The PDK used here is IHP SG13G2 with a modified .lib file: the timing, capacitance and power values were changed, while the .lef, .gds and wire RC files are unchanged. All results below are for the modified .lib, and differ from what the original PDK gives.

`config.mk`:
```
export PLATFORM = ihp-sg13g2
export DESIGN_NAME = bit_serializer
export DESIGN_NICKNAME = d
export VERILOG_FILES = /design/src/rtl/bit_serializer.sv
export SDC_FILE = /design/constraint.sdc
export NUM_CORES = 1
export LEC_CHECK = 0
export ABC_AREA = 0
export BUFFER_PORTS_ARGS = -buffer_cell sg13g2_buf_2
export CORE_ASPECT_RATIO = 1.25
export CORE_MARGIN = 30
export CORE_UTILIZATION = 30
export CTS_BUF_LIST = sg13g2_buf_8
export CTS_CLUSTER_DIAMETER = 150
export DETAILED_ROUTE_END_ITERATION = 7
export LIB_FILES = /design/modified/sg13g2_stdcell_typ_1p20V_25C.lib
export PLACE_DENSITY_LB_ADDON = 0.05
export SETUP_SLACK_MARGIN = 0.15
export SYNTH_ARGS = -nofsm -noshare
export SYNTH_HDL_FRONTEND = slang
export SYNTH_SLANG_ARGS = --single-unit
```
`constraint.sdc`:
```
create_clock -name i_clk -period 1.8 [get_ports i_clk]
set_clock_uncertainty 0.2 [all_clocks]
set_input_delay 0.18 -clock i_clk [delete_from_list [all_inputs] [get_ports i_clk]]
set_output_delay 0.18 -clock i_clk [all_outputs]
set_load 0.05 [all_outputs]
```
`src/rtl/bit_serializer.sv`:
```
// Parallel-to-serial stage: accepts a BITS-wide word over valid/ready and
// emits it one bit per clock with per-word direction, first/last flags and an optional idle gap.
module bit_serializer #(
  parameter int BITS       = 8,
  parameter int GAP_CYCLES = 0
) (
  input  logic            i_clk,
  input  logic            i_rst_n,
  input  logic            i_valid,
  output logic            o_ready,
  input  logic [BITS-1:0] i_data,
  input  logic            i_right_nleft,
  output logic            o_bit,
  output logic            o_bit_valid,
  output logic            o_right_nleft,
  output logic            o_first,
  output logic            o_last,
  output logic            o_busy
);

  localparam int CW = $clog2(BITS);
  localparam logic [CW-1:0] LAST = CW'(BITS - 1);

  typedef enum logic [1:0] {IDLE, SHIFT, GAP} state_t;

  state_t          state_q, state_d;
  logic [CW-1:0]   cnt_q, cnt_d, idx_d;
  logic [BITS-1:0] word_q, word_d;
  logic            dir_q, dir_d;
  logic            bit_q, bit_d;
  logic            valid_q, valid_d;
  logic            first_q, first_d;
  logic            last_q, last_d;
  logic            busy_q, busy_d;
  logic            last_bit, take, gap_done;

  assign last_bit = (state_q == SHIFT) && (cnt_q == LAST);
  assign o_ready  = (state_q == IDLE) || (last_bit && (GAP_CYCLES == 0));
  assign take     = i_valid && o_ready;

  always_comb begin
    state_d = state_q;
    cnt_d   = cnt_q;
    word_d  = word_q;
    dir_d   = dir_q;
    case (state_q)
      IDLE: begin
        if (take) begin
          state_d = SHIFT;
          cnt_d   = '0;
          word_d  = i_data;
          dir_d   = i_right_nleft;
        end
      end
      SHIFT: begin
        if (cnt_q == LAST) begin
          if (GAP_CYCLES > 0) begin
            state_d = GAP;
          end else if (take) begin
            // Reload on the last bit so consecutive words leave no bubble.
            cnt_d  = '0;
            word_d = i_data;
            dir_d  = i_right_nleft;
          end else begin
            state_d = IDLE;
          end
        end else begin
          cnt_d = cnt_q + CW'(1);
        end
      end
      GAP: begin
        if (gap_done) state_d = IDLE;
      end
      default: state_d = IDLE;
    endcase

    // Outputs are computed from the next state so they can be registered.
    idx_d   = dir_d ? cnt_d : (LAST - cnt_d);
    valid_d = (state_d == SHIFT);
    bit_d   = valid_d && word_d[idx_d];
    first_d = valid_d && (cnt_d == '0);
    last_d  = valid_d && (cnt_d == LAST);
    busy_d  = (state_d != IDLE);
  end

  always_ff @(posedge i_clk or negedge i_rst_n) begin
    if (!i_rst_n) begin
      state_q <= IDLE;
      cnt_q   <= '0;
      word_q  <= '0;
      dir_q   <= 1'b0;
      bit_q   <= 1'b0;
      valid_q <= 1'b0;
      first_q <= 1'b0;
      last_q  <= 1'b0;
      busy_q  <= 1'b0;
    end else begin
      state_q <= state_d;
      cnt_q   <= cnt_d;
      word_q  <= word_d;
      dir_q   <= dir_d;
      bit_q   <= bit_d;
      valid_q <= valid_d;
      first_q <= first_d;
      last_q  <= last_d;
      busy_q  <= busy_d;
    end
  end

  if (GAP_CYCLES > 0) begin : g_gap
    localparam int GW = $clog2(GAP_CYCLES + 1);
    logic [GW-1:0] gap_q, gap_d;

    // Counts cycles already spent in GAP; starts at zero on entry.
    always_comb gap_d = (state_q == GAP) ? gap_q + GW'(1) : '0;

    always_ff @(posedge i_clk or negedge i_rst_n) begin
      if (!i_rst_n) gap_q <= '0;
      else          gap_q <= gap_d;
    end

    assign gap_done = (gap_q == GW'(GAP_CYCLES - 1));
  end else begin : g_no_gap
    assign gap_done = 1'b1;
  end

  assign o_bit         = bit_q;
  assign o_bit_valid   = valid_q;
  assign o_right_nleft = dir_q;
  assign o_first       = first_q;
  assign o_last        = last_q;
  assign o_busy        = busy_q;

endmodule
```
`ihp-sg13g2_excerpts/config.mk`:
```
# Some lines of ihp-sg13g2/config.mk
# The design's config.mk overrides what is set with ?=.
export DONT_USE_CELLS += \
sg13g2_lgcp_1 \
sg13g2_sighold \
sg13g2_slgcp_1 \
sg13g2_dfrbp_2
export IO_PLACER_V ?= Metal2
export IO_PLACER_H ?= Metal3
export CORE_MARGIN ?= 17.5
export PLACE_DENSITY ?= 0.65
export MIN_ROUTING_LAYER    ?= Metal2
export MAX_ROUTING_LAYER    ?= Metal5
```
`ihp-sg13g2_excerpts/tech.lef`:
```
# Some lines of ihp-sg13g2/lef/sg13g2_tech.lef
LAYER Metal2
  TYPE ROUTING ;
  DIRECTION VERTICAL ;
  PITCH 0.48 ;
  WIDTH 0.20 ;
END Metal2
LAYER Metal3
  TYPE ROUTING ;
  DIRECTION HORIZONTAL ;
  PITCH 0.42 ;
  WIDTH 0.20 ;
END Metal3
LAYER Metal4
  TYPE ROUTING ;
  DIRECTION VERTICAL ;
  PITCH 0.48 ;
  WIDTH 0.20 ;
END Metal4
LAYER Metal5
  TYPE ROUTING ;
  DIRECTION HORIZONTAL ;
  PITCH 0.42 ;
  WIDTH 0.20 ;
END Metal5
# Some lines of ihp-sg13g2/lef/sg13g2_stdcell.lef
SITE CoreSite
  CLASS CORE ;
  SIZE 0.48 BY 3.78 ;
END CoreSite
```
`ihp-sg13g2_excerpts/setRC.tcl`:
```
# Some lines of ihp-sg13g2/setRC.tcl
# Resistance in kohm and capacitance in pF, per um of wire. Final timing uses extracted values instead.
set_layer_rc -layer Metal2 -resistance 2.53519E-03 -capacitance 1.69121E-04
set_layer_rc -layer Metal3 -resistance 1.54329E-03 -capacitance 1.82832E-04
set_layer_rc -layer Metal4 -resistance 6.31424E-04 -capacitance 1.66454E-04
set_layer_rc -layer Metal5 -resistance 6.84051E-04 -capacitance 8.57431E-05
set_wire_rc -signal -resistance 2.07259E-03 -capacitance 1.73072E-04
set_wire_rc -clock -resistance 2.48603E-03 -capacitance 1.44812E-04
```
`ihp-sg13g2_excerpts/modified/cells.lib`:
```
/* Modified .lib (not the original IHP SG13G2 values) */
/* Excerpt of the modified library that the flow read. Cells: for some kinds of gate, the type with
   the most instances after synthesis of the first run. Some cells of the worst setup path after
   synthesis of the first run are included. Delay tables are given for some arcs of that path, cut
   to the rows and columns near its slews and loads. Where several tables fit an arc's edges, the
   slowest sets its delay; tables that set no delay on this path are left out. The other tables are
   samples, cut to their first index points. Everything else is left out. */
/* /design/modified/sg13g2_stdcell_typ_1p20V_25C.lib (modified) */
library (sg13g2_stdcell_typ_1p20V_25C) {
  delay_model : table_lookup;
  capacitive_load_unit (1,pf);
  leakage_power_unit : "1pW";
  time_unit : "1ns";
  voltage_unit : "1V";
  input_threshold_pct_fall : 50;
  input_threshold_pct_rise : 50;
  nom_voltage : 1.2;
  output_threshold_pct_fall : 50;
  output_threshold_pct_rise : 50;
  slew_lower_threshold_pct_fall : 20;
  slew_lower_threshold_pct_rise : 20;
  slew_upper_threshold_pct_fall : 80;
  slew_upper_threshold_pct_rise : 80;
  power_lut_template (POWER_7x7ds1) {
    variable_1 : input_transition_time;
    variable_2 : total_output_net_capacitance;
  }
  lu_table_template (TIMING_DELAY_7x7ds1) {
    variable_1 : input_net_transition;
    variable_2 : total_output_net_capacitance;
  }
  power_lut_template (passive_POWER_7x1ds1) {
    variable_1 : input_transition_time;
  }
  cell (sg13g2_a221oi_1) {
    area : 14.5152;
    cell_leakage_power : 186.27;
    pin (Y) {
      direction : "output";
      function : "!((A1*A2)+(B1*B2)+C1)";
      timing () {
        related_pin : "A1";
        timing_sense : negative_unate;
        timing_type : combinational;
        cell_rise (TIMING_DELAY_7x7ds1) {
          index_1 ("0.0186, 0.0966");
          index_2 ("0.001, 0.0234");
          values ( \
            "0.0672777, 0.193631", \
            "0.0851363, 0.212814" \
          );
        }
      }
    }
    pin (A1) {
      direction : "input";
      capacitance : 0.00210625;
    }
    pin (A2) {
      direction : "input";
      capacitance : 0.00213175;
    }
    pin (B1) {
      direction : "input";
      capacitance : 0.00207642;
    }
    pin (B2) {
      direction : "input";
      capacitance : 0.00214462;
    }
    pin (C1) {
      direction : "input";
      capacitance : 0.00202769;
    }
  }
  cell (sg13g2_and4_1) {
    area : 14.5152;
    cell_leakage_power : 381.292;
    pin (X) {
      direction : "output";
      function : "(A*B*C*D)";
      timing () {
        related_pin : "A";
        timing_sense : positive_unate;
        timing_type : combinational;
        cell_rise (TIMING_DELAY_7x7ds1) {
          index_1 ("0.0186, 0.0966");
          index_2 ("0.001, 0.0234, 0.039");
          values ( \
            "0.109232, 0.188784, 0.232529", \
            "0.138106, 0.218316, 0.261984" \
          );
        }
      }
    }
    pin (A) {
      direction : "input";
      capacitance : 0.0020143;
    }
    pin (B) {
      direction : "input";
      capacitance : 0.00212142;
    }
    pin (C) {
      direction : "input";
      capacitance : 0.00211751;
    }
    pin (D) {
      direction : "input";
      capacitance : 0.00212428;
    }
  }
  cell (sg13g2_buf_4) {
    area : 14.5152;
    cell_leakage_power : 570.128;
    pin (X) {
      direction : "output";
      function : "A";
      timing () {
        related_pin : "A";
        timing_sense : positive_unate;
        timing_type : combinational;
        cell_rise (TIMING_DELAY_7x7ds1) {
          index_1 ("0.0186, 0.0966, 0.174");
          index_2 ("0.001, 0.0936, 0.156");
          values ( \
            "0.0566902, 0.117178, 0.152395", \
            "0.0900496, 0.151483, 0.186518", \
            "0.113655, 0.177067, 0.211966" \
          );
        }
      }
    }
    pin (A) {
      direction : "input";
      capacitance : 0.00307278;
    }
  }
  cell (sg13g2_dfrbpq_1) {
    area : 48.9888;
    cell_leakage_power : 975.086;
    pin (Q) {
      direction : "output";
      function : "IQ";
      timing () {
        related_pin : "CLK";
        timing_sense : non_unate;
        timing_type : rising_edge;
        cell_rise (TIMING_DELAY_7x7ds1) {
          index_1 ("0.0186, 0.0966");
          index_2 ("0.0648, 0.108");
          values ( \
            "0.175106, 0.237268", \
            "0.194816, 0.257019" \
          );
        }
      }
    }
    pin (CLK) {
      direction : "input";
      capacitance : 0.00240962;
      internal_power () {
        rise_power (passive_POWER_7x1ds1) {
          index_1 ("0.0186, 0.0966");
          values ( \
            "0.0141399, 0.0136454" \
          );
        }
      }
    }
    pin (D) {
      direction : "input";
      capacitance : 0.00123507;
    }
    pin (RESET_B) {
      direction : "input";
      capacitance : 0.00442539;
    }
    ff (IQ,IQN) {
      clear : "RESET_B'";
      clocked_on : "CLK";
      next_state : "D";
    }
  }
  cell (sg13g2_inv_1) {
    area : 5.4432;
    cell_leakage_power : 97.0249;
    pin (Y) {
      direction : "output";
      function : "!(A)";
    }
    pin (A) {
      direction : "input";
      capacitance : 0.00260938;
    }
  }
  cell (sg13g2_inv_8) {
    area : 18.144;
    pin (Y) {
      direction : "output";
      function : "!(A)";
      timing () {
        related_pin : "A";
        timing_sense : negative_unate;
        timing_type : combinational;
        cell_fall (TIMING_DELAY_7x7ds1) {
          index_1 ("0.174, 0.3294, 0.6408");
          index_2 ("0.001, 0.1872");
          values ( \
            "0.0220702, 0.0865442", \
            "0.0274863, 0.115489", \
            "0.0347719, 0.158245" \
          );
        }
      }
    }
    pin (A) {
      direction : "input";
      capacitance : 0.0204301;
    }
  }
  cell (sg13g2_mux2_1) {
    area : 18.144;
    cell_leakage_power : 472.971;
    pin (X) {
      direction : "output";
      function : "(!S*A0)+(S*A1)";
      internal_power () {
        related_pin : "S";
        rise_power (POWER_7x7ds1) {
          index_1 ("0.0186, 0.0966, 0.174");
          index_2 ("0.001, 0.0234, 0.039");
          values ( \
            "0.00962138, 0.0100248, 0.010054", \
            "0.00952456, 0.00990753, 0.00996944", \
            "0.00949148, 0.00979941, 0.00986471" \
          );
        }
      }
    }
    pin (A0) {
      direction : "input";
      capacitance : 0.00239127;
    }
    pin (A1) {
      direction : "input";
      capacitance : 0.00248076;
    }
    pin (S) {
      direction : "input";
      capacitance : 0.00434327;
    }
  }
  cell (sg13g2_mux2_2) {
    area : 19.9584;
    pin (X) {
      direction : "output";
      function : "(!S*A0)+(S*A1)";
      timing () {
        related_pin : "S";
        timing_sense : negative_unate;
        timing_type : combinational;
        when : "(A0 * !A1)";
        cell_fall (TIMING_DELAY_7x7ds1) {
          index_1 ("0.0186, 0.0966, 0.174");
          index_2 ("0.001, 0.0468, 0.078");
          values ( \
            "0.0863784, 0.128819, 0.149359", \
            "0.104391, 0.146968, 0.167402", \
            "0.115897, 0.158369, 0.178893" \
          );
        }
      }
    }
    pin (A0) {
      direction : "input";
      capacitance : 0.00238399;
    }
    pin (A1) {
      direction : "input";
      capacitance : 0.00247273;
    }
    pin (S) {
      direction : "input";
      capacitance : 0.00433627;
    }
  }
  cell (sg13g2_nand2b_1) {
    area : 9.072;
    cell_leakage_power : 151.769;
    pin (Y) {
      direction : "output";
      function : "!(!A_N*B)";
      timing () {
        related_pin : "A_N";
        timing_sense : positive_unate;
        timing_type : combinational;
        cell_rise (TIMING_DELAY_7x7ds1) {
          index_1 ("0.0186, 0.0966");
          index_2 ("0.001, 0.0234, 0.039");
          values ( \
            "0.0302121, 0.0681865, 0.0934287", \
            "0.0495558, 0.0878613, 0.113212" \
          );
        }
      }
    }
    pin (A_N) {
      direction : "input";
      capacitance : 0.00161437;
    }
    pin (B) {
      direction : "input";
      capacitance : 0.00217827;
    }
  }
  cell (sg13g2_nor2_1) {
    area : 7.2576;
    cell_leakage_power : 162.53;
    pin (Y) {
      direction : "output";
      function : "!(A+B)";
      timing () {
        related_pin : "A";
        timing_sense : negative_unate;
        timing_type : combinational;
        cell_rise (TIMING_DELAY_7x7ds1) {
          index_1 ("0.0186, 0.0966");
          index_2 ("0.001, 0.0234");
          values ( \
            "0.0314609, 0.129688", \
            "0.049208, 0.15303" \
          );
        }
      }
    }
    pin (A) {
      direction : "input";
      capacitance : 0.00215888;
    }
    pin (B) {
      direction : "input";
      capacitance : 0.00207253;
    }
  }
  cell (sg13g2_o21ai_1) {
    area : 9.072;
    cell_leakage_power : 283.674;
    pin (Y) {
      direction : "output";
      function : "!((A1+A2)*B1)";
      timing () {
        related_pin : "A1";
        timing_sense : negative_unate;
        timing_type : combinational;
        cell_fall (TIMING_DELAY_7x7ds1) {
          index_1 ("0.0186, 0.0966");
          index_2 ("0.001, 0.0234");
          values ( \
            "0.034757, 0.106038", \
            "0.0549092, 0.132416" \
          );
        }
      }
      timing () {
        related_pin : "A2";
        timing_sense : negative_unate;
        timing_type : combinational;
        cell_rise (TIMING_DELAY_7x7ds1) {
          index_1 ("0.0186, 0.0966");
          index_2 ("0.001, 0.0234");
          values ( \
            "0.0438629, 0.162273", \
            "0.065923, 0.188994" \
          );
        }
      }
      internal_power () {
        related_pin : "B1";
        rise_power (POWER_7x7ds1) {
          index_1 ("0.0186, 0.0966, 0.174");
          index_2 ("0.001, 0.0234");
          values ( \
            "0.00150174, 0.00195714", \
            "0.00136574, 0.00174785", \
            "0.00149723, 0.00161957" \
          );
        }
      }
    }
    pin (A1) {
      direction : "input";
      capacitance : 0.00320297;
    }
    pin (A2) {
      direction : "input";
      capacitance : 0.00317357;
    }
    pin (B1) {
      direction : "input";
      capacitance : 0.00304915;
    }
  }
  cell (sg13g2_or2_1) {
    area : 9.072;
    cell_leakage_power : 225.194;
    pin (X) {
      direction : "output";
      function : "(A+B)";
      timing () {
        related_pin : "A";
        timing_sense : positive_unate;
        timing_type : combinational;
        cell_rise (TIMING_DELAY_7x7ds1) {
          index_1 ("0.0186, 0.0966");
          index_2 ("0.001, 0.0234, 0.039");
          values ( \
            "0.030438, 0.0660641, 0.089518", \
            "0.0505064, 0.0864151, 0.109898" \
          );
        }
      }
    }
    pin (A) {
      direction : "input";
      capacitance : 0.00212313;
    }
    pin (B) {
      direction : "input";
      capacitance : 0.00197552;
    }
  }
  cell (sg13g2_xnor2_1) {
    area : 14.5152;
    cell_leakage_power : 266.831;
    pin (Y) {
      direction : "output";
      function : "!(A^B)";
      timing () {
        related_pin : "B";
        timing_sense : non_unate;
        timing_type : combinational;
        cell_rise (TIMING_DELAY_7x7ds1) {
          index_1 ("0.0186, 0.0966");
          index_2 ("0.001, 0.0234, 0.039");
          values ( \
            "0.0273412, 0.104522, 0.156735", \
            "0.0437547, 0.125409, 0.177791" \
          );
        }
      }
    }
    pin (A) {
      direction : "input";
      capacitance : 0.00511583;
    }
    pin (B) {
      direction : "input";
      capacitance : 0.00463036;
    }
  }
}
```
Results with the modified .lib:
### After elaboration in Yosys (flattened, before gate mapping)

Cells that the tools add are included.

* reductions and logical operators: 9
* eq/ne operators: 4
* multiplexer cells: 16
* order comparisons: 1
* add/sub/neg operators: 2

Operators with widths (number)
* $mux W8: 2
* $pmux W8 S2: 1
* $mux W3: 3
* $eq A3 B3 Y1 const B: 2
* $mux W2: 3
* $pmux W3 S2: 1
* $logic_and A1 B1 Y1: 5
* $eq A2 B1 Y1 const B: 2
* $lt A3 B4 Y1 const B: 1
* $pmux W2 S2: 1
* $add A3 B1 Y3 const B: 1
* $bmux W1 S3: 1
* $logic_not A3 Y1: 1
* $mux W1: 3
* $sub A3 B3 Y3 const A: 1
* $logic_not A2 Y1: 1
* $pmux W1 S2: 1
* $reduce_bool A2 Y1: 1
* $logic_or A1 B1 Y1: 1

* flip-flop bits (word level): 19
* output and inout port bits: 7
* word-level logic and storage cells: 41

### Longest topological paths before layout

Gate-level depths: netlist of the first run.

* depth after elaboration: 12
* gate-level depth with buffers: 8

### Worst setup path after synthesis of the first run

Ideal clock, no wire load.

* path type: register -> register
* start point: register o_bit_valid (netlist name)
* end point: register bit_q, in the netlist o_bit
* slack: 0.769 ns
* arrival: 0.769 ns
* required time: 1.538 ns
* clock period less this slack: 1.031 ns
* cell stages (with the launch flop): 9
* setup time: 0.062 ns
* path through: dfrbpq_1 > inv_8 > o21ai_1 > buf_4 > mux2_2 > xnor2_1 > mux2_1 > o21ai_1 > o21ai_1

RTL lines
* end signal, assigned: RTL line 102 `bit_q <= bit_d;`
* end, declared: RTL line 30 `logic bit_q, bit_d;`

### Worst setup path in the final report of the first run

* start point: register cnt_q[2]
* end point: register word_q[4]

* word-level cells in the longest chain between the ends: 7

RTL lines
* start, declared: RTL line 27 `logic [CW-1:0] cnt_q, cnt_d, idx_d;`
* start signal, assigned: RTL line 99 `cnt_q <= cnt_d;`
* $eq A3 B3 Y1 *: RTL line 37, 56
* $logic_and A1 B1 Y1: RTL line 37 `assign last_bit = (state_q == SHIFT) && (cnt_q == LAST);`
* $logic_or A1 B1 Y1: RTL line 38 `assign o_ready = (state_q == IDLE) || (last_bit && (GAP_CYCLES == 0));`
* $logic_and A1 B1 Y1: RTL line 39 `assign take = i_valid && o_ready;`
* $mux W8: RTL line 48, 59
* $mux W8: RTL line 56 `if (cnt_q == LAST) begin`
* $pmux W8 S2 *: RTL line 46 `case (state_q)`
* via word_d[4]: RTL line 28 `logic [BITS-1:0] word_q, word_d;`
* end signal, assigned: RTL line 100 `word_q <= word_d;`
* end, declared: RTL line 28

The timed path passes the listed nets; every way through them passes the cells marked *.

### Cells and area after synthesis of the first run, for the excerpt's cell types

Cells by type
* dfrbpq_1: number 16, area of all instances 783.8 um^2
* o21ai_1: number 11, area of all instances 99.8 um^2
* mux2_1: number 8, area of all instances 145.2 um^2
* nor2_1: number 7, area of all instances 50.8 um^2
* mux2_2: number 5, area of all instances 99.8 um^2
* xnor2_1: number 5, area of all instances 72.6 um^2
* nand2b_1: number 5, area of all instances 45.4 um^2
* inv_1: number 5, area of all instances 27.2 um^2
* a221oi_1: number 4, area of all instances 58.1 um^2
* buf_4: number 2, area of all instances 29.0 um^2
* or2_1: number 2, area of all instances 18.1 um^2
* inv_8: number 1, area of all instances 18.1 um^2
* and4_1: number 1, area of all instances 14.5 um^2
* other types (13): number 26, area of all instances 244.9 um^2
* total: number 98, area of all instances 1707.3 um^2

### Worst setup path after synthesis of the first run, arc by arc

Ideal clock, no wire load.

* path type: register -> register
* launch clock arrival: 0.0000 ns

Arc by arc
* dfrbpq_1: arc CLK->Q, edges rise->rise, slew at the input 0.0000 ns, fanout 8, load capacitance 0.0856 pF, arc delay 0.2004 ns
* inv_8: arc A->Y, edges rise->fall, slew at the input 0.1834 ns, fanout 2, load capacitance 0.0052 pF, arc delay 0.0239 ns
* o21ai_1: arc A1->Y, edges fall->rise, slew at the input 0.0180 ns, fanout 1, load capacitance 0.0032 pF, arc delay 0.0615 ns
* buf_4: arc A->X, edges rise->rise, slew at the input 0.0521 ns, fanout 10, load capacitance 0.0421 pF, arc delay 0.0980 ns
* mux2_2: arc S->X, edges rise->fall, slew at the input 0.0472 ns, fanout 3, load capacitance 0.0105 pF, arc delay 0.1018 ns
* xnor2_1: arc B->Y, edges fall->rise, slew at the input 0.0265 ns, fanout 5, load capacitance 0.0175 pF, arc delay 0.0863 ns
* mux2_1: arc S->X, edges rise->fall, slew at the input 0.1010 ns, fanout 1, load capacitance 0.0030 pF, arc delay 0.0967 ns
* o21ai_1: arc A2->Y, edges fall->rise, slew at the input 0.0189 ns, fanout 1, load capacitance 0.0033 pF, arc delay 0.0561 ns
* o21ai_1: arc A1->Y, edges rise->fall, slew at the input 0.0523 ns, fanout 1, load capacitance 0.0012 pF, arc delay 0.0443 ns

* arrival: 0.7690 ns
* required time: 1.5381 ns
* slack: 0.7691 ns

Results with the modified .lib:
==> results of run 1 <==
placed cells by master, fill, tap and decap left out, drive strengths merged, types with 2 or more instances in the layout:
master,instances
nand2b,5
nand3,2
or2,2
nand2,4
o21ai,11
nor2,7
xnor2,5
mux2,13
nor3,5
a221oi,4
dfrbpq,16
buf,30
dlygate4sd3,18
nand3b,2
a21oi,3
inv,6
power groups by stage:
stage / Combinational (uW) / Sequential [uW] / Clock (uW)
2_1_floorplan: 591 / 1080 / 0
3_3_place_gp: 827 / 1030 / 0
3_5_place_dp: 829 / 1030 / 0
4_1_cts: 1000 / 1020 / 239
5_1_grt: 1090 / 1040 / 253
6_report: 998 / 1020 / 232
stage by stage:
stage	hold slack [ns]	worst slack, ns	utilization (%)	instances	instance area (um2)
2_1_floorplan	-0.0503	0.769	-	98	1710
3_3_place_gp	-0.0417	0.809	33.3	117	1860
3_5_place_dp	-0.0431	0.771	33.3	117	1860
4_1_cts	0.00124	0.606	40.4	139	2260
5_1_grt	0.00172	0.551	40.6	140	2270
6_report	0.00657	0.619	40.6	140	2270
cells in the mapped netlist:
library cell     instances
sg13g2_a21oi_1           3
sg13g2_a221oi_1          4
sg13g2_a22oi_1           1
sg13g2_and2_1            1
sg13g2_and3_1            1
sg13g2_and4_1            1
sg13g2_buf_1             2
sg13g2_buf_2             2
sg13g2_buf_4             2
sg13g2_dfrbpq_1         16
sg13g2_inv_1             5
sg13g2_inv_8             1
sg13g2_mux2_1            8
sg13g2_mux2_2            5
sg13g2_nand2_1           4
sg13g2_nand2b_1          5
sg13g2_nand3_1           2
sg13g2_nand3b_1          2
sg13g2_nand4_1           1
sg13g2_nor2_1            7
sg13g2_nor2b_1           1
sg13g2_nor3_1            5
sg13g2_o21ai_1          11
sg13g2_or2_1             2
sg13g2_or3_2             1
sg13g2_xnor2_1           5
state kept, by name, summed over array words and instances, names as in the netlist:
signal / count
o_right_nleft: 1
word_q: 8
cnt_q: 3
o_first: 1
o_bit_valid: 1
o_last: 1
o_bit: 1
worst max-delay path, cell delays in order (launching register included):
cell and delay, ns:
sg13g2_dfrbpq_1 0.11, sg13g2_and3_1 0.09, sg13g2_o21ai_1 0.11, sg13g2_buf_1 0.19
sg13g2_mux2_2 0.12, sg13g2_dlygate4sd3_1 0.29
layer usage:
metal	up-vias	GRT usage [%]	part of all wire [%]
Metal1	445	-	-
Metal2	378	7.53	54
Metal3	19	4.77	43
Metal4	0	0	2.9
Metal5	-	0	0
kinds of logic (layout without fill, tap and decap cells):
kind of cell              count (synthesis)  in the layout  share of synthesized area (%)
muxes                                    13             13                           14.3
AOI/OAI and AO/OA                        19             19                           11.5
DFF                                      16             16                           45.9
xor gates and xnor gates                  5              5                           4.25
and+or+nand+nor                          33             33                           17.7
buffers and inverters                    12             54                           6.27
area by class of cell:
cell class,count,area (um2),area share [%]
Timing Repair Buffer,43,508,22.4
Sequential cell,16,784,34.5
Multi-Input combinational cell,70,816,35.9
Inverter,6,45.4,2.00
Clock buffer,5,118,5.19
how the worst max path moves through the flow:
stage	start	endpoint	slack [ns]	cells after the start
finish	cnt_q[2]$_DFF_PN0_	word_q[4]$_DFF_PN0_	0.62	5
global route	cnt_q[2]$_DFF_PN0_	word_q[4]$_DFF_PN0_	0.55	5
CTS	cnt_q[0]$_DFF_PN0_	word_q[4]$_DFF_PN0_	0.61	5
detailed placement	cnt_q[0]$_DFF_PN0_	o_bit$_DFF_PN0_	0.77	7
global placement	i_right_nleft	o_bit$_DFF_PN0_	0.81	7
floorplan	o_bit_valid$_DFF_PN0_	o_bit$_DFF_PN0_	0.77	8
==> impl_summary.txt, run 1 <==
----------------------------------------------------
[Run status]
  Outcome ... completed

[Route]
  WL per Instance ... around 28 um
  Total Metal3 wirelength after detailed routing ... ~1700 um
  Metal4 wirelength from detailed routing ... 111 um
  Average via count per standard cell ... around 6.0
  1st-pass router iterations ... 4
  Number of nets with antenna violations after routing ... 0
  DRC violation total after the first TritonRoute iteration ... 40
  Sum of routed wire segments on Metal2 ... approximately 2100 um
  Remaining routing DRC violations ... 0
  Vias after detailed routing ... between 800 and 900
  Total wire length after detailed routing ... between 3000 and 4000 um

[Critical path]
  Worst reg2reg path endpoint ... word_q[4]$_DFF_PN0_
  Startpoint of the worst-slack reg-to-reg timing path ... cnt_q[2]$_DFF_PN0_
  Crit path max fanout ... 8
  Required time at the worst-slack endpoint ... between 1.5 and 2 ns
  Setup slack, reg-to-reg ... between 0.6 and 0.7 ns
  Arrival time worst endpoint ... around 1 ns
  Reg2reg path depth ... 5
  Critical Setup Path Class ... flip-flop to flip-flop
  Kind of capture point of the worst setup path ... flip-flop
  Startpoint class of the critical path ... flip-flop

[Placed design]
  Placed wire-length estimate ... between 2000 and 3000 um
  Count of input and output buffers ... 18
  Final Wtd Congestion ... 0.489

[Floorplanning]
  Starting Density ... 30.6%
  Floorplan die width ... around 130 um
  Die boundary height ... ~140 um
  Number of top-level pins ... 19
  Floorplan row count ... 22
  Tapcell count ... 0
  DIE AREA ... 0.0184 mm2
  Floorplan core area ... ~0.0056 mm2

[Power]
  Proportion of power drawn by flip-flops and latches ... a little under half
  Internal power ... about 1600 uW
  Worst vdd ir ... ~4.8 mV
  Pwr Density ... around 1000 mW/mm2
  Switching power of the nets ... approximately 640 uW
  Leakage power figure ... about 0.43 uW
  Combinational cell fraction of total power ... around 44%
  Clock share of power ... ~10%
  Sw frac ... between 20% and 30%
  Total Power Consumption ... roughly 2300 uW

[Clock network]
  Number of H-tree branching levels ... 2
  Latest clock arrival within the worst-skew pair ... 0.10 ns
  Clock transition at path regs ... about 0.02 ns
  Number of hold buffers added after CTS ... 17
  Post_cts resized ... 0
  Post-CTS repair timing setup buffer count ... 0
  Number of buffers between clock root and the deepest sink ... 2
  Clock tree root driver cell ... sg13g2_buf_8
  CTS tree ... done
  Clock buffer count from CTS ... 5
  Sinks on the clock net ... 16

[Global routing]
  Total overflow reported by the global router ... 0
  GRT Overall Usage ... under 10%
  First-pass GRT wire length ... around 6000 um
  Number of antenna violations at the first check in global routing ... 0
  Vias in the first global route ... about 900
  Pin count of the biggest net entering global routing ... 9

[Yosys]
  Total of warnings raised by yosys ... 1
  Most area-hungry cell type in the Yosys netlist ... sg13g2_dfrbpq_1
  Cell types occupying the most area after synthesis ... sg13g2_dfrbpq_1 46%, sg13g2_mux2_1 8.5%, sg13g2_mux2_2 5.8%
  Avg Cell Area, Syn ... 17.4 um2
  Post-Syn Area ... about 0.0017 mm2
  Synthesized instance count ... 98
  Post-synth net total ... 110
  Proportion of synthesized chip area in sequential cells ... around 46%
  Register bit total from synthesis ... 16
  Area fraction of the dominant cell type after synthesis ... between 40 and 50%
  Number of distinct library cells after synthesis ... 26

[Layout]
  Layout overhead on the synthesized area ... 33.1%
  Number of diodes ... 0
  Proportion of layout cells with a drive suffix above 1 ... ~21%
  Fillcell total ... about 360
  Post-layout net count ... 154

[Timing]
  Setup_tns ... 0 ns
  Top achievable clock speed ... 0.847 GHz
  Final setup violation count ... 0
  Setup repair after global routing missed its margin ... no
  Pins over their fanout limit ... 0
  Crit path time final ... approximately 1.2 ns
  Final max-slew violation count ... 0
  Final hold violation count ... 0
  Worst-Margin Slew ... 0.181 ns
  Tcrit/Tclk final ... between 60% and 70%
  Worst rel slew slack ... about 93%

[Hold path]
  Tightest Hold Check Type ... primary input to flip-flop
  Critical hold path startpoint ... i_data[6]
  Hold Path Sink ... word_q[6]$_DFF_PN0_
  Worst hold path depth ... 2

[Run]
  Maximum Capacitance Violations ... 0

----------------------------------------------------
Note: power is estimated with default switching activity, not from simulation.
==> run 2, diff against run 1 <==
Settings changed: ABC_AREA 0 to 1.
Clock period 1.8 ns to 1.1 ns, I/O delays scaled along.
Results with the modified .lib:
==> run 2 against run 1 <==
  * The flow now finishes with violations (negative hold slack)
  * Critical path depth up 4
  * Die area decreased by 5.4%
  * Count of clock-buffer cells in the layout stayed put
  * Critical endpoint is now o_bit$_DFF_PN0_
  * Largest cell class is now sequential cells
  * Highest routed layer unchanged
==> impl_summary.txt, run 2 <==
----------------------------------------------------
[Run status]
  Outcome ... finished with violations (was completed)
  Violations in the final reports ... negative hold slack

[Timing]
  Worst-Margin Slew ... 0.160 ns (was 0.181 ns)
  Post-route worst hold slack ... -0.0243 ns (was 0.00657 ns)
  Tcrit/Tclk final ... between 80% and 90%
  Top achievable clock speed ... between 1 and 1.5 GHz
  Setup_tns ... 0 ns (unchanged)
  Pins over their fanout limit ... 0 (unchanged)
  Worst rel slew slack ... 93.6% (was 92.8%)
  Final hold violation count ... 2 (was 0)
  Setup repair after global routing missed its margin ... no (unchanged)
  Final max-slew violation count ... 0 (unchanged)
  Crit path time final ... roughly 0.92 ns
  Final setup violation count ... 0 (unchanged)

[Critical path]
  Reg2reg path depth ... 8 (was 5)
  Cell with the largest stage delay on the worst path ... sg13g2_dlygate4sd3_1 (unchanged)
  Setup slack, reg-to-reg ... 0.24 ns (was 0.62 ns)
  Startpoint class of the critical path ... primary input (was flip-flop)
  Startpoint of the worst-slack reg-to-reg timing path ... word_q[0]$_DFF_PN0_ (was cnt_q[2]$_DFF_PN0_)
  Arrival time worst endpoint ... 0.76 ns (was 1.02 ns)
  Critical Path, Cell by Cell ... dlygate4sd3_1, buf_2, nand3_1, nand2_2, buf_1, xnor2_1, nand2b_2, nor2_2, nor2_2 (was and3_1, o21ai_1, buf_1, mux2_2, dlygate4sd3_1)
  Peak per-stage delay on the critical path ... 0.29 ns (about the same)
  Kind of capture point of the worst setup path ... flip-flop (unchanged)
  Worst reg2reg path endpoint ... o_bit$_DFF_PN0_ (was word_q[4]$_DFF_PN0_)
  Critical path's most frequent cell ... sg13g2_nor2_2
  Crit path max fanout ... 5 (was 8)
  Critical Setup Path Class ... primary input to flip-flop (was flip-flop to flip-flop)
  Required time at the worst-slack endpoint ... 0.95 ns (was 1.64 ns)

[Clock network]
  Number of hold buffers added after CTS ... 21 (was 17)
  CTS tree ... done (unchanged)
  Clock tree root driver cell ... sg13g2_buf_8 (unchanged)
  Clock buffer count from CTS ... 5 (unchanged)
  Clock transition at path regs ... 0.02 ns (about the same)
  Number of H-tree branching levels ... 2 (unchanged)
  Sinks on the clock net ... 16 (unchanged)
  Number of buffers between clock root and the deepest sink ... 2 (unchanged)
  Latest clock arrival within the worst-skew pair ... 0.11 ns (was 0.10 ns)

[Route]
  1st-pass router iterations ... 4 (unchanged)
  WL per Instance ... 22.0 um (was 27.8 um)
  Number of nets with antenna violations after routing ... 0 (unchanged)
  Vias after detailed routing ... 762 (was 842)
  Average via count per standard cell ... 5.05 (was 6.01)
  Remaining routing DRC violations ... 0 (unchanged)
  DRC violation total after the first TritonRoute iteration ... 19 (was 40)
  Total wire length after detailed routing ... 3320 um (was 3890 um)

[Layout]
  Post-layout net count ... 165 (was 154)
  Largest registers in the final layout ... word_q (8), cnt_q (3) (unchanged)
  Most common cell after layout, fill and taps aside ... sg13g2_dlygate4sd3_1
  Layout overhead on the synthesized area ... 41.3% (was 33.1%)
  Finished layout cell area ... 0.00218 mm2 (was 0.00227 mm2)
  Proportion of layout cells with a drive suffix above 1 ... 23.2% (was 21.4%)
  Largest register FFs ... 8 (unchanged)
  Core occupancy in the finished layout ... 43.0% (was 40.6%)
  Number of diodes ... 0 (unchanged)
  Reg with most FFs ... word_q (unchanged)
  Commonest cells after routing, fill and taps aside ... 21 x sg13g2_dlygate4sd3_1, 18 x sg13g2_nand2_1, 18 x sg13g2_buf_2 (was 18 x sg13g2_dlygate4sd3_1, 18 x sg13g2_buf_2, 16 x sg13g2_dfrbpq_1)

[Floorplanning]
  Number of top-level pins ... 19 (unchanged)
  Floorplan row count ... 21 (was 22)
  DIE AREA ... 0.0174 mm2 (was 0.0184 mm2)
  Floorplan die width ... 124 um (was 127 um)
  Floorplan core area ... 0.00507 mm2 (was 0.00559 mm2)
  Die boundary height ... 140 um (was 144 um)
  Tapcell count ... 0 (unchanged)
  Starting Density ... 30.4% (was 30.6%)

[Placed design]
  Count of input and output buffers ... 18 (unchanged)
  Final Wtd Congestion ... 0.492 (was 0.489)
  Area after DPL ... 0.00170 mm2 (was 0.00186 mm2)
  Placed wire-length estimate ... 2540 um (was 2950 um)

[Yosys]
  Total of warnings raised by yosys ... 1 (unchanged)
  Most area-hungry cell type in the Yosys netlist ... sg13g2_dfrbpq_1 (unchanged)
  Number of distinct library cells after synthesis ... 17 (was 26)
  Synth top cells by count ... 18 x sg13g2_nand2_1, 16 x sg13g2_dfrbpq_1, 15 x sg13g2_inv_1, 14 x sg13g2_nand2b_1, 14 x sg13g2_nand3_1 (was 16 x sg13g2_dfrbpq_1, 11 x sg13g2_o21ai_1, 8 x sg13g2_mux2_1, 7 x sg13g2_nor2_1)
  Avg Cell Area, Syn ... 15.0 um2 (was 17.4 um2)
  Post-Syn Area ... 0.00154 mm2 (was 0.00171 mm2)
  Compound-gate portion of the synthesized area ... 4.23% (was 11.5%)
  Proportion of synthesized chip area in sequential cells ... 50.8% (was 45.9%)
  Share of cell area taken by muxes after synthesis ... 0% (was 14.3%)
  Leading register cell type out of synthesis ... sg13g2_dfrbpq_1 (unchanged)
  Post-synth net total ... 115 (was 110)
  Cell types occupying the most area after synthesis ... sg13g2_dfrbpq_1 51%, sg13g2_nand2_1 8.5%, sg13g2_nand2b_1 8.2% (was sg13g2_dfrbpq_1 46%, sg13g2_mux2_1 8.5%, sg13g2_mux2_2 5.8%)
  XOR/XNOR share of the synthesized area ... 0.941% (was 4.25%)
  Share of synthesized cell area in and, or, nand and nor gates ... 36.7% (was 17.7%)
  Cell with the most instances after synthesis ... sg13g2_nand2_1 (was sg13g2_dfrbpq_1)
  Synthesized instance count ... 103 (was 98)
  Main combinational cell family by area after synthesis ... simple AND/OR/NAND/NOR gates (unchanged)
  Register bit total from synthesis ... 16 (unchanged)
  Area fraction of the dominant cell type after synthesis ... 50.8% (was 45.9%)

[Power]
  Pwr Density ... 1530 mW/mm2 (was 992 mW/mm2)
  Worst vdd ir ... 8.63 mV (was 4.79 mV)
  Leakage power figure ... 0.371 uW (was 0.426 uW)

[Global routing]
  First-pass GRT wire length ... 5140 um (was 5880 um)
  Vias in the first global route ... 814 (was 886)
  GRT Overall Usage ... 2.87% (was 3.01%)
  Number of antenna violations at the first check in global routing ... 0 (unchanged)
  Total overflow reported by the global router ... 0 (unchanged)
  Pin count of the biggest net entering global routing ... 9 (unchanged)

[Hold path]
  Critical hold path startpoint ... i_valid (was i_data[6])
  Worst hold path depth ... 4 (was 2)
  Hold Path Sink ... word_q[6]$_DFF_PN0_ (unchanged)
  Tightest Hold Check Type ... primary input to flip-flop (unchanged)

[Run]
  Maximum Capacitance Violations ... 0 (unchanged)

----------------------------------------------------
[run 2: changes by cell type in the layout (fill, tap and decap cells not counted), sizes merged, moves of 3 or more]
cell         delta
nor2            -4
nor3            -5
nand3          +12
mux2           -13
a221oi          -4
nand2          +22
inv             +9
nand2b         +11
xnor2           -4
dlygate4sd3     +3
o21ai           -8
[run 2: worst max path at each step]
stage | depth (start not counted) | from | to
3_3_place_gp | 12 | cnt_q[2]$_DFF_PN0_ | o_bit$_DFF_PN0_
3_5_place_dp | 12 | cnt_q[0]$_DFF_PN0_ | o_bit$_DFF_PN0_
4_1_cts | 11 | i_right_nleft | o_bit$_DFF_PN0_
2_1_floorplan | 10 | o_bit_valid$_DFF_PN0_ | o_bit$_DFF_PN0_
6_report | 9 | i_right_nleft | o_bit$_DFF_PN0_
5_1_grt | 10 | i_right_nleft | o_bit$_DFF_PN0_
[run 2: timing repair]
action / 4_1_cts / 5_1_grt
setup buffers: 0 / 2
setup endpoints to repair: 0 / 1
hold endpoints to repair: 18 / 1
gates resized for setup: 0 / 0
[run 2: stage by stage]
| step | setup slack [ns] | power, uW | instances |
|---|---|---|---|
| final | 0.185 | 3330 | 151 |
| after global routing | 0.152 | 3560 | 151 |
| after CTS | 0.188 | 3350 | 149 |
| after detailed placement | 0.234 | 2750 | 123 |
| after global placement | 0.249 | 2760 | 123 |
| after floorplan | 0.250 | 2460 | 103 |
[run 2: critical path: cells and delay by family]
kind / cells / cell delay (ns)
simple gates: 5 / 0.18
xor+xnor: 1 / 0.06
buf+inv: 3 / 0.41
[run 2: logic make-up after synthesis]
logic type	after synthesis
DFF	16
AOI/OAI and AO/OA	7
and+or+nand+nor	62
buffers and inverters	17
xor gates and xnor gates	1
[run 2: final cells by class]
class	count	area, um2
Sequential cell	16	784
Multi-Input combinational cell	70	646
Fill cell	330	2890
Inverter	15	81.6
Clock buffer	5	118
Timing Repair Buffer	45	550
[run 2: per-layer routing]
layer / vias up / track usage (%) / routed length (um) / part of all wire (%)
Metal5: - / 0 / 0 / 0
Metal4: 0 / 0 / 14 / 0.42
Metal3: 4 / 4.09 / 1330 / 40
Metal2: 327 / 7.86 / 1970 / 59
Metal1: 431 / - / - / -
[run 2: power breakdown]
group          internal (uW)  switching, uW
sequential              1500           71.0
combinational            618            754
clock                    237            151
==> run 3, diff against run 2 <==
Settings changed: ABC_AREA 1 to 0.
Clock period 1.1 ns to 0.8 ns, I/O delays scaled along.
Results with the modified .lib:
==> run 3 against run 2 <==
  * The run ends with negative hold slack, negative setup slack unresolved
  * Combinational power increased by 82%
  * Non-clock buffer count grew 10
  * Flip-flop and latch count unchanged
  * Die area grew 5.8%
  * Hold slack worse by 0.052 ns
  * Global-route usage rose by 0.27 points
  * Highest routed layer unchanged
==> impl_summary.txt, run 3 (synthesized netlist as in run 1, its figures left out) <==
----------------------------------------------------
[Run status]
  Outcome ... finished with violations (unchanged)
  Violations in the final reports ... negative hold slack, negative setup slack (was negative hold slack)

[Critical path]
  Logic depth of the worst setup path including buffers ... 7 (was 9)
  Arrival time worst endpoint ... 0.79 ns (was 0.76 ns)
  Startpoint class of the critical path ... flip-flop (was primary input)
  Kind of capture point of the worst setup path ... flip-flop (unchanged)
  Critical Setup Path Class ... flip-flop to flip-flop (was primary input to flip-flop)
  Cell with the largest stage delay on the worst path ... sg13g2_mux2_2 (was sg13g2_dlygate4sd3_1)
  Worst reg2reg path endpoint ... o_bit$_DFF_PN0_ (unchanged)
  Setup slack, reg-to-reg ... -0.15 ns (was 0.24 ns)
  Critical Path, Cell by Cell ... and3_1, o21ai_1, mux2_2, xnor2_1, mux2_1, o21ai_1, o21ai_1 (was dlygate4sd3_1, buf_2, nand3_1, nand2_2, buf_1, xnor2_1, nand2b_2, nor2_2, nor2_2)
  Startpoint of the worst-slack reg-to-reg timing path ... cnt_q[2]$_DFF_PN0_ (was word_q[0]$_DFF_PN0_)
  Crit path max fanout ... 4 (was 5)
  Critical path's most frequent cell ... sg13g2_o21ai_1 (was sg13g2_nor2_2)
  Combined buffer and inverter count along the critical path ... 0 (was 3)
  Reg2reg path depth ... 7 (was 8)
  Gate family responsible for the most delay along the worst path ... compound AO/OA/AOI/OAI gates (was buffers and inverters)
  Required time at the worst-slack endpoint ... 0.65 ns (was 0.95 ns)
  Peak per-stage delay on the critical path ... 0.11 ns (was 0.29 ns)

[Route]
  Total wire length after detailed routing ... 4040 um (was 3320 um)
  Sum of routed wire segments on Metal2 ... 2430 um (was 1970 um)
  Number of nets with antenna violations after routing ... 0 (unchanged)
  Average via count per standard cell ... 5.53 (was 5.05)
  1st-pass router iterations ... 4 (unchanged)
  Vias after detailed routing ... 857 (was 762)
  Remaining routing DRC violations ... 0 (unchanged)
  Total Metal3 wirelength after detailed routing ... 1560 um (was 1330 um)
  Metal4 wirelength from detailed routing ... 62 um (was 14 um)
  DRC violation total after the first TritonRoute iteration ... 51 (was 19)
  WL per Instance ... 26.1 um (was 22.0 um)

[Power]
  Leakage power figure ... 0.398 uW (was 0.371 uW)
  Internal power ... 3790 uW (was 2360 uW)
  Proportion of power drawn by flip-flops and latches ... 42.6% (was 47.2%)
  Pwr Density ... 2100 mW/mm2 (was 1530 mW/mm2)
  Switching power of the nets ... 1530 uW (was 975 uW)
  Combinational cell fraction of total power ... 47.0% (was 41.1%)
  Worst vdd ir ... 31.6 mV (was 8.63 mV)
  Total Power Consumption ... 5320 uW (was 3330 uW)
  Clock share of power ... 10.4% (was 11.6%)
  Sw frac ... 28.8% (was 29.3%)

[Placed design]
  Cell count after placement ... 135 (was 123)
  Final Wtd Congestion ... 0.481 (was 0.492)
  Count of input and output buffers ... 18 (unchanged)
  Area after DPL ... 0.00201 mm2 (was 0.00170 mm2)
  Placed wire-length estimate ... 3150 um (was 2540 um)

[Timing]
  Post-route worst hold slack ... -0.0763 ns (was -0.0243 ns)
  Pins over their fanout limit ... 0 (unchanged)
  Top achievable clock speed ... about 1.1 GHz
  Crit path time final ... approximately 0.95 ns
  Tcrit/Tclk final ... 119%
  Worst-Margin Slew ... 0.139 ns (was 0.160 ns)
  Worst rel slew slack ... 94.5% (was 93.6%)
  Final hold violation count ... 15 (was 2)
  Smallest setup slack after layout ... -0.149 ns (was 0.185 ns)
  Final setup violation count ... 9 (was 0)
  Setup repair after global routing missed its margin ... yes (was no)
  Final max-slew violation count ... 0 (unchanged)

[Clock network]
  CTS tree ... done (unchanged)
  Number of hold buffers added after CTS ... 8 (was 21)
  Sinks on the clock net ... 16 (unchanged)
  Clock tree root driver cell ... sg13g2_buf_8 (unchanged)
  Latest clock arrival within the worst-skew pair ... 0.11 ns (about the same)
  Number of H-tree branching levels ... 2 (unchanged)
  Clock buffer count from CTS ... 5 (unchanged)
  Number of buffers between clock root and the deepest sink ... 2 (unchanged)
  Clock transition at path regs ... 0.02 ns (about the same)

[Floorplanning]
  Die boundary height ... 144 um (was 140 um)
  DIE AREA ... 0.0184 mm2 (was 0.0174 mm2)
  Starting Density ... 30.6% (was 30.4%)
  Floorplan die width ... 127 um (was 124 um)
  Floorplan row count ... 22 (was 21)
  Floorplan core area ... 0.00559 mm2 (was 0.00507 mm2)
  Number of top-level pins ... 19 (unchanged)
  Tapcell count ... 0 (unchanged)

[Hold path]
  Tightest Hold Check Type ... primary input to asynchronous set/reset pin (was primary input to flip-flop)

[Global routing]
  First-pass GRT wire length ... 6020 um (was 5140 um)
  Total overflow reported by the global router ... 0 (unchanged)
  GRT Overall Usage ... 3.14% (was 2.87%)
  Pin count of the biggest net entering global routing ... 9 (unchanged)
  Vias in the first global route ... 878 (was 814)
  Number of antenna violations at the first check in global routing ... 0 (unchanged)

[Layout]
  Commonest cells after routing, fill and taps aside ... 23 x sg13g2_buf_2, 14 x sg13g2_buf_1, 12 x sg13g2_dfrbpq_1 (was 21 x sg13g2_dlygate4sd3_1, 18 x sg13g2_nand2_1, 18 x sg13g2_buf_2)
  Finished layout cell area ... 0.00253 mm2 (was 0.00218 mm2)
  Most common cell after layout, fill and taps aside ... sg13g2_buf_2 (was sg13g2_dlygate4sd3_1)
  Proportion of layout cells with a drive suffix above 1 ... 32.9% (was 23.2%)
  Post-layout net count ... 166 (was 165)
  Layout overhead on the synthesized area ... 48.2% (was 41.3%)
  Largest register FFs ... 8 (unchanged)
  Number of diodes ... 0 (unchanged)
  Reg with most FFs ... word_q (unchanged)
  Non-Filler Instances ... 155 (was 151)
  Largest registers in the final layout ... word_q (8), cnt_q (3) (unchanged)

[Run]
  Maximum Capacitance Violations ... 0 (unchanged)

----------------------------------------------------
run 3: final cells by class:
type	instances	area, um2
Fill cell	367	3060
Multi-Input combinational cell	70	822
Sequential cell	16	791
Timing Repair Buffer	55	733
Clock buffer	5	118
Inverter	6	50.8
Clock inverter	3	16.3
run 3: how the worst max path moves through the flow:
stage	from	endpoint	slack [ns]
2_1_floorplan	cnt_q[2]$_DFF_PN0_	o_bit$_DFF_PN0_	-0.18
3_3_place_gp	cnt_q[2]$_DFF_PN0_	o_bit$_DFF_PN0_	-0.13
3_5_place_dp	cnt_q[0]$_DFF_PN0_	o_bit$_DFF_PN0_	-0.16
4_1_cts	cnt_q[0]$_DFF_PN0_	o_bit$_DFF_PN0_	-0.15
5_1_grt	cnt_q[0]$_DFF_PN0_	o_bit$_DFF_PN0_	-0.21
6_report	cnt_q[2]$_DFF_PN0_	o_bit$_DFF_PN0_	-0.15
run 3: repair_timing:
action	in CTS	in global routing
gates resized for setup	21	10
setup buffers	1	3
pin swaps	4	1
hold endpoints to repair	16	15
setup endpoints to repair	17	17
run 3: per-stage QoR:
step | TNS (ns) | utilization, % | worst slack [ns]
detailed placement | -0.711 | 35.9 | -0.156
floorplan | -0.181 | - | -0.181
global route | -0.654 | 45.3 | -0.207
CTS | -0.172 | 44.1 | -0.149
finish | -0.331 | 45.3 | -0.149
global placement | -0.673 | 35.9 | -0.126
run 3: metal layers:
layer | GRT usage [%] | share of wire (%)
Metal5 | 0 | 0
Metal4 | 0 | 1.5
Metal3 | 4.33 | 38
Metal2 | 8.62 | 60
run 3: worst reg2reg max path, stage by stage, from the launching register on:
cell and delay (ns):
sg13g2_dfrbpq_2 0.09, sg13g2_and3_1 0.08, sg13g2_o21ai_1 0.10, sg13g2_mux2_2 0.11, sg13g2_xnor2_1 0.10, sg13g2_mux2_1 0.10, sg13g2_o21ai_1 0.07, sg13g2_o21ai_1 0.05
run 3: power by group through the flow:
stage	combinational (uW)	sequential [uW]	clock (uW)
after floorplan	1330	2440	0
after global placement	2100	2270	0
after detailed placement	2120	2260	0
after CTS	2440	2270	564
after global routing	2740	2290	601
final	2500	2260	556
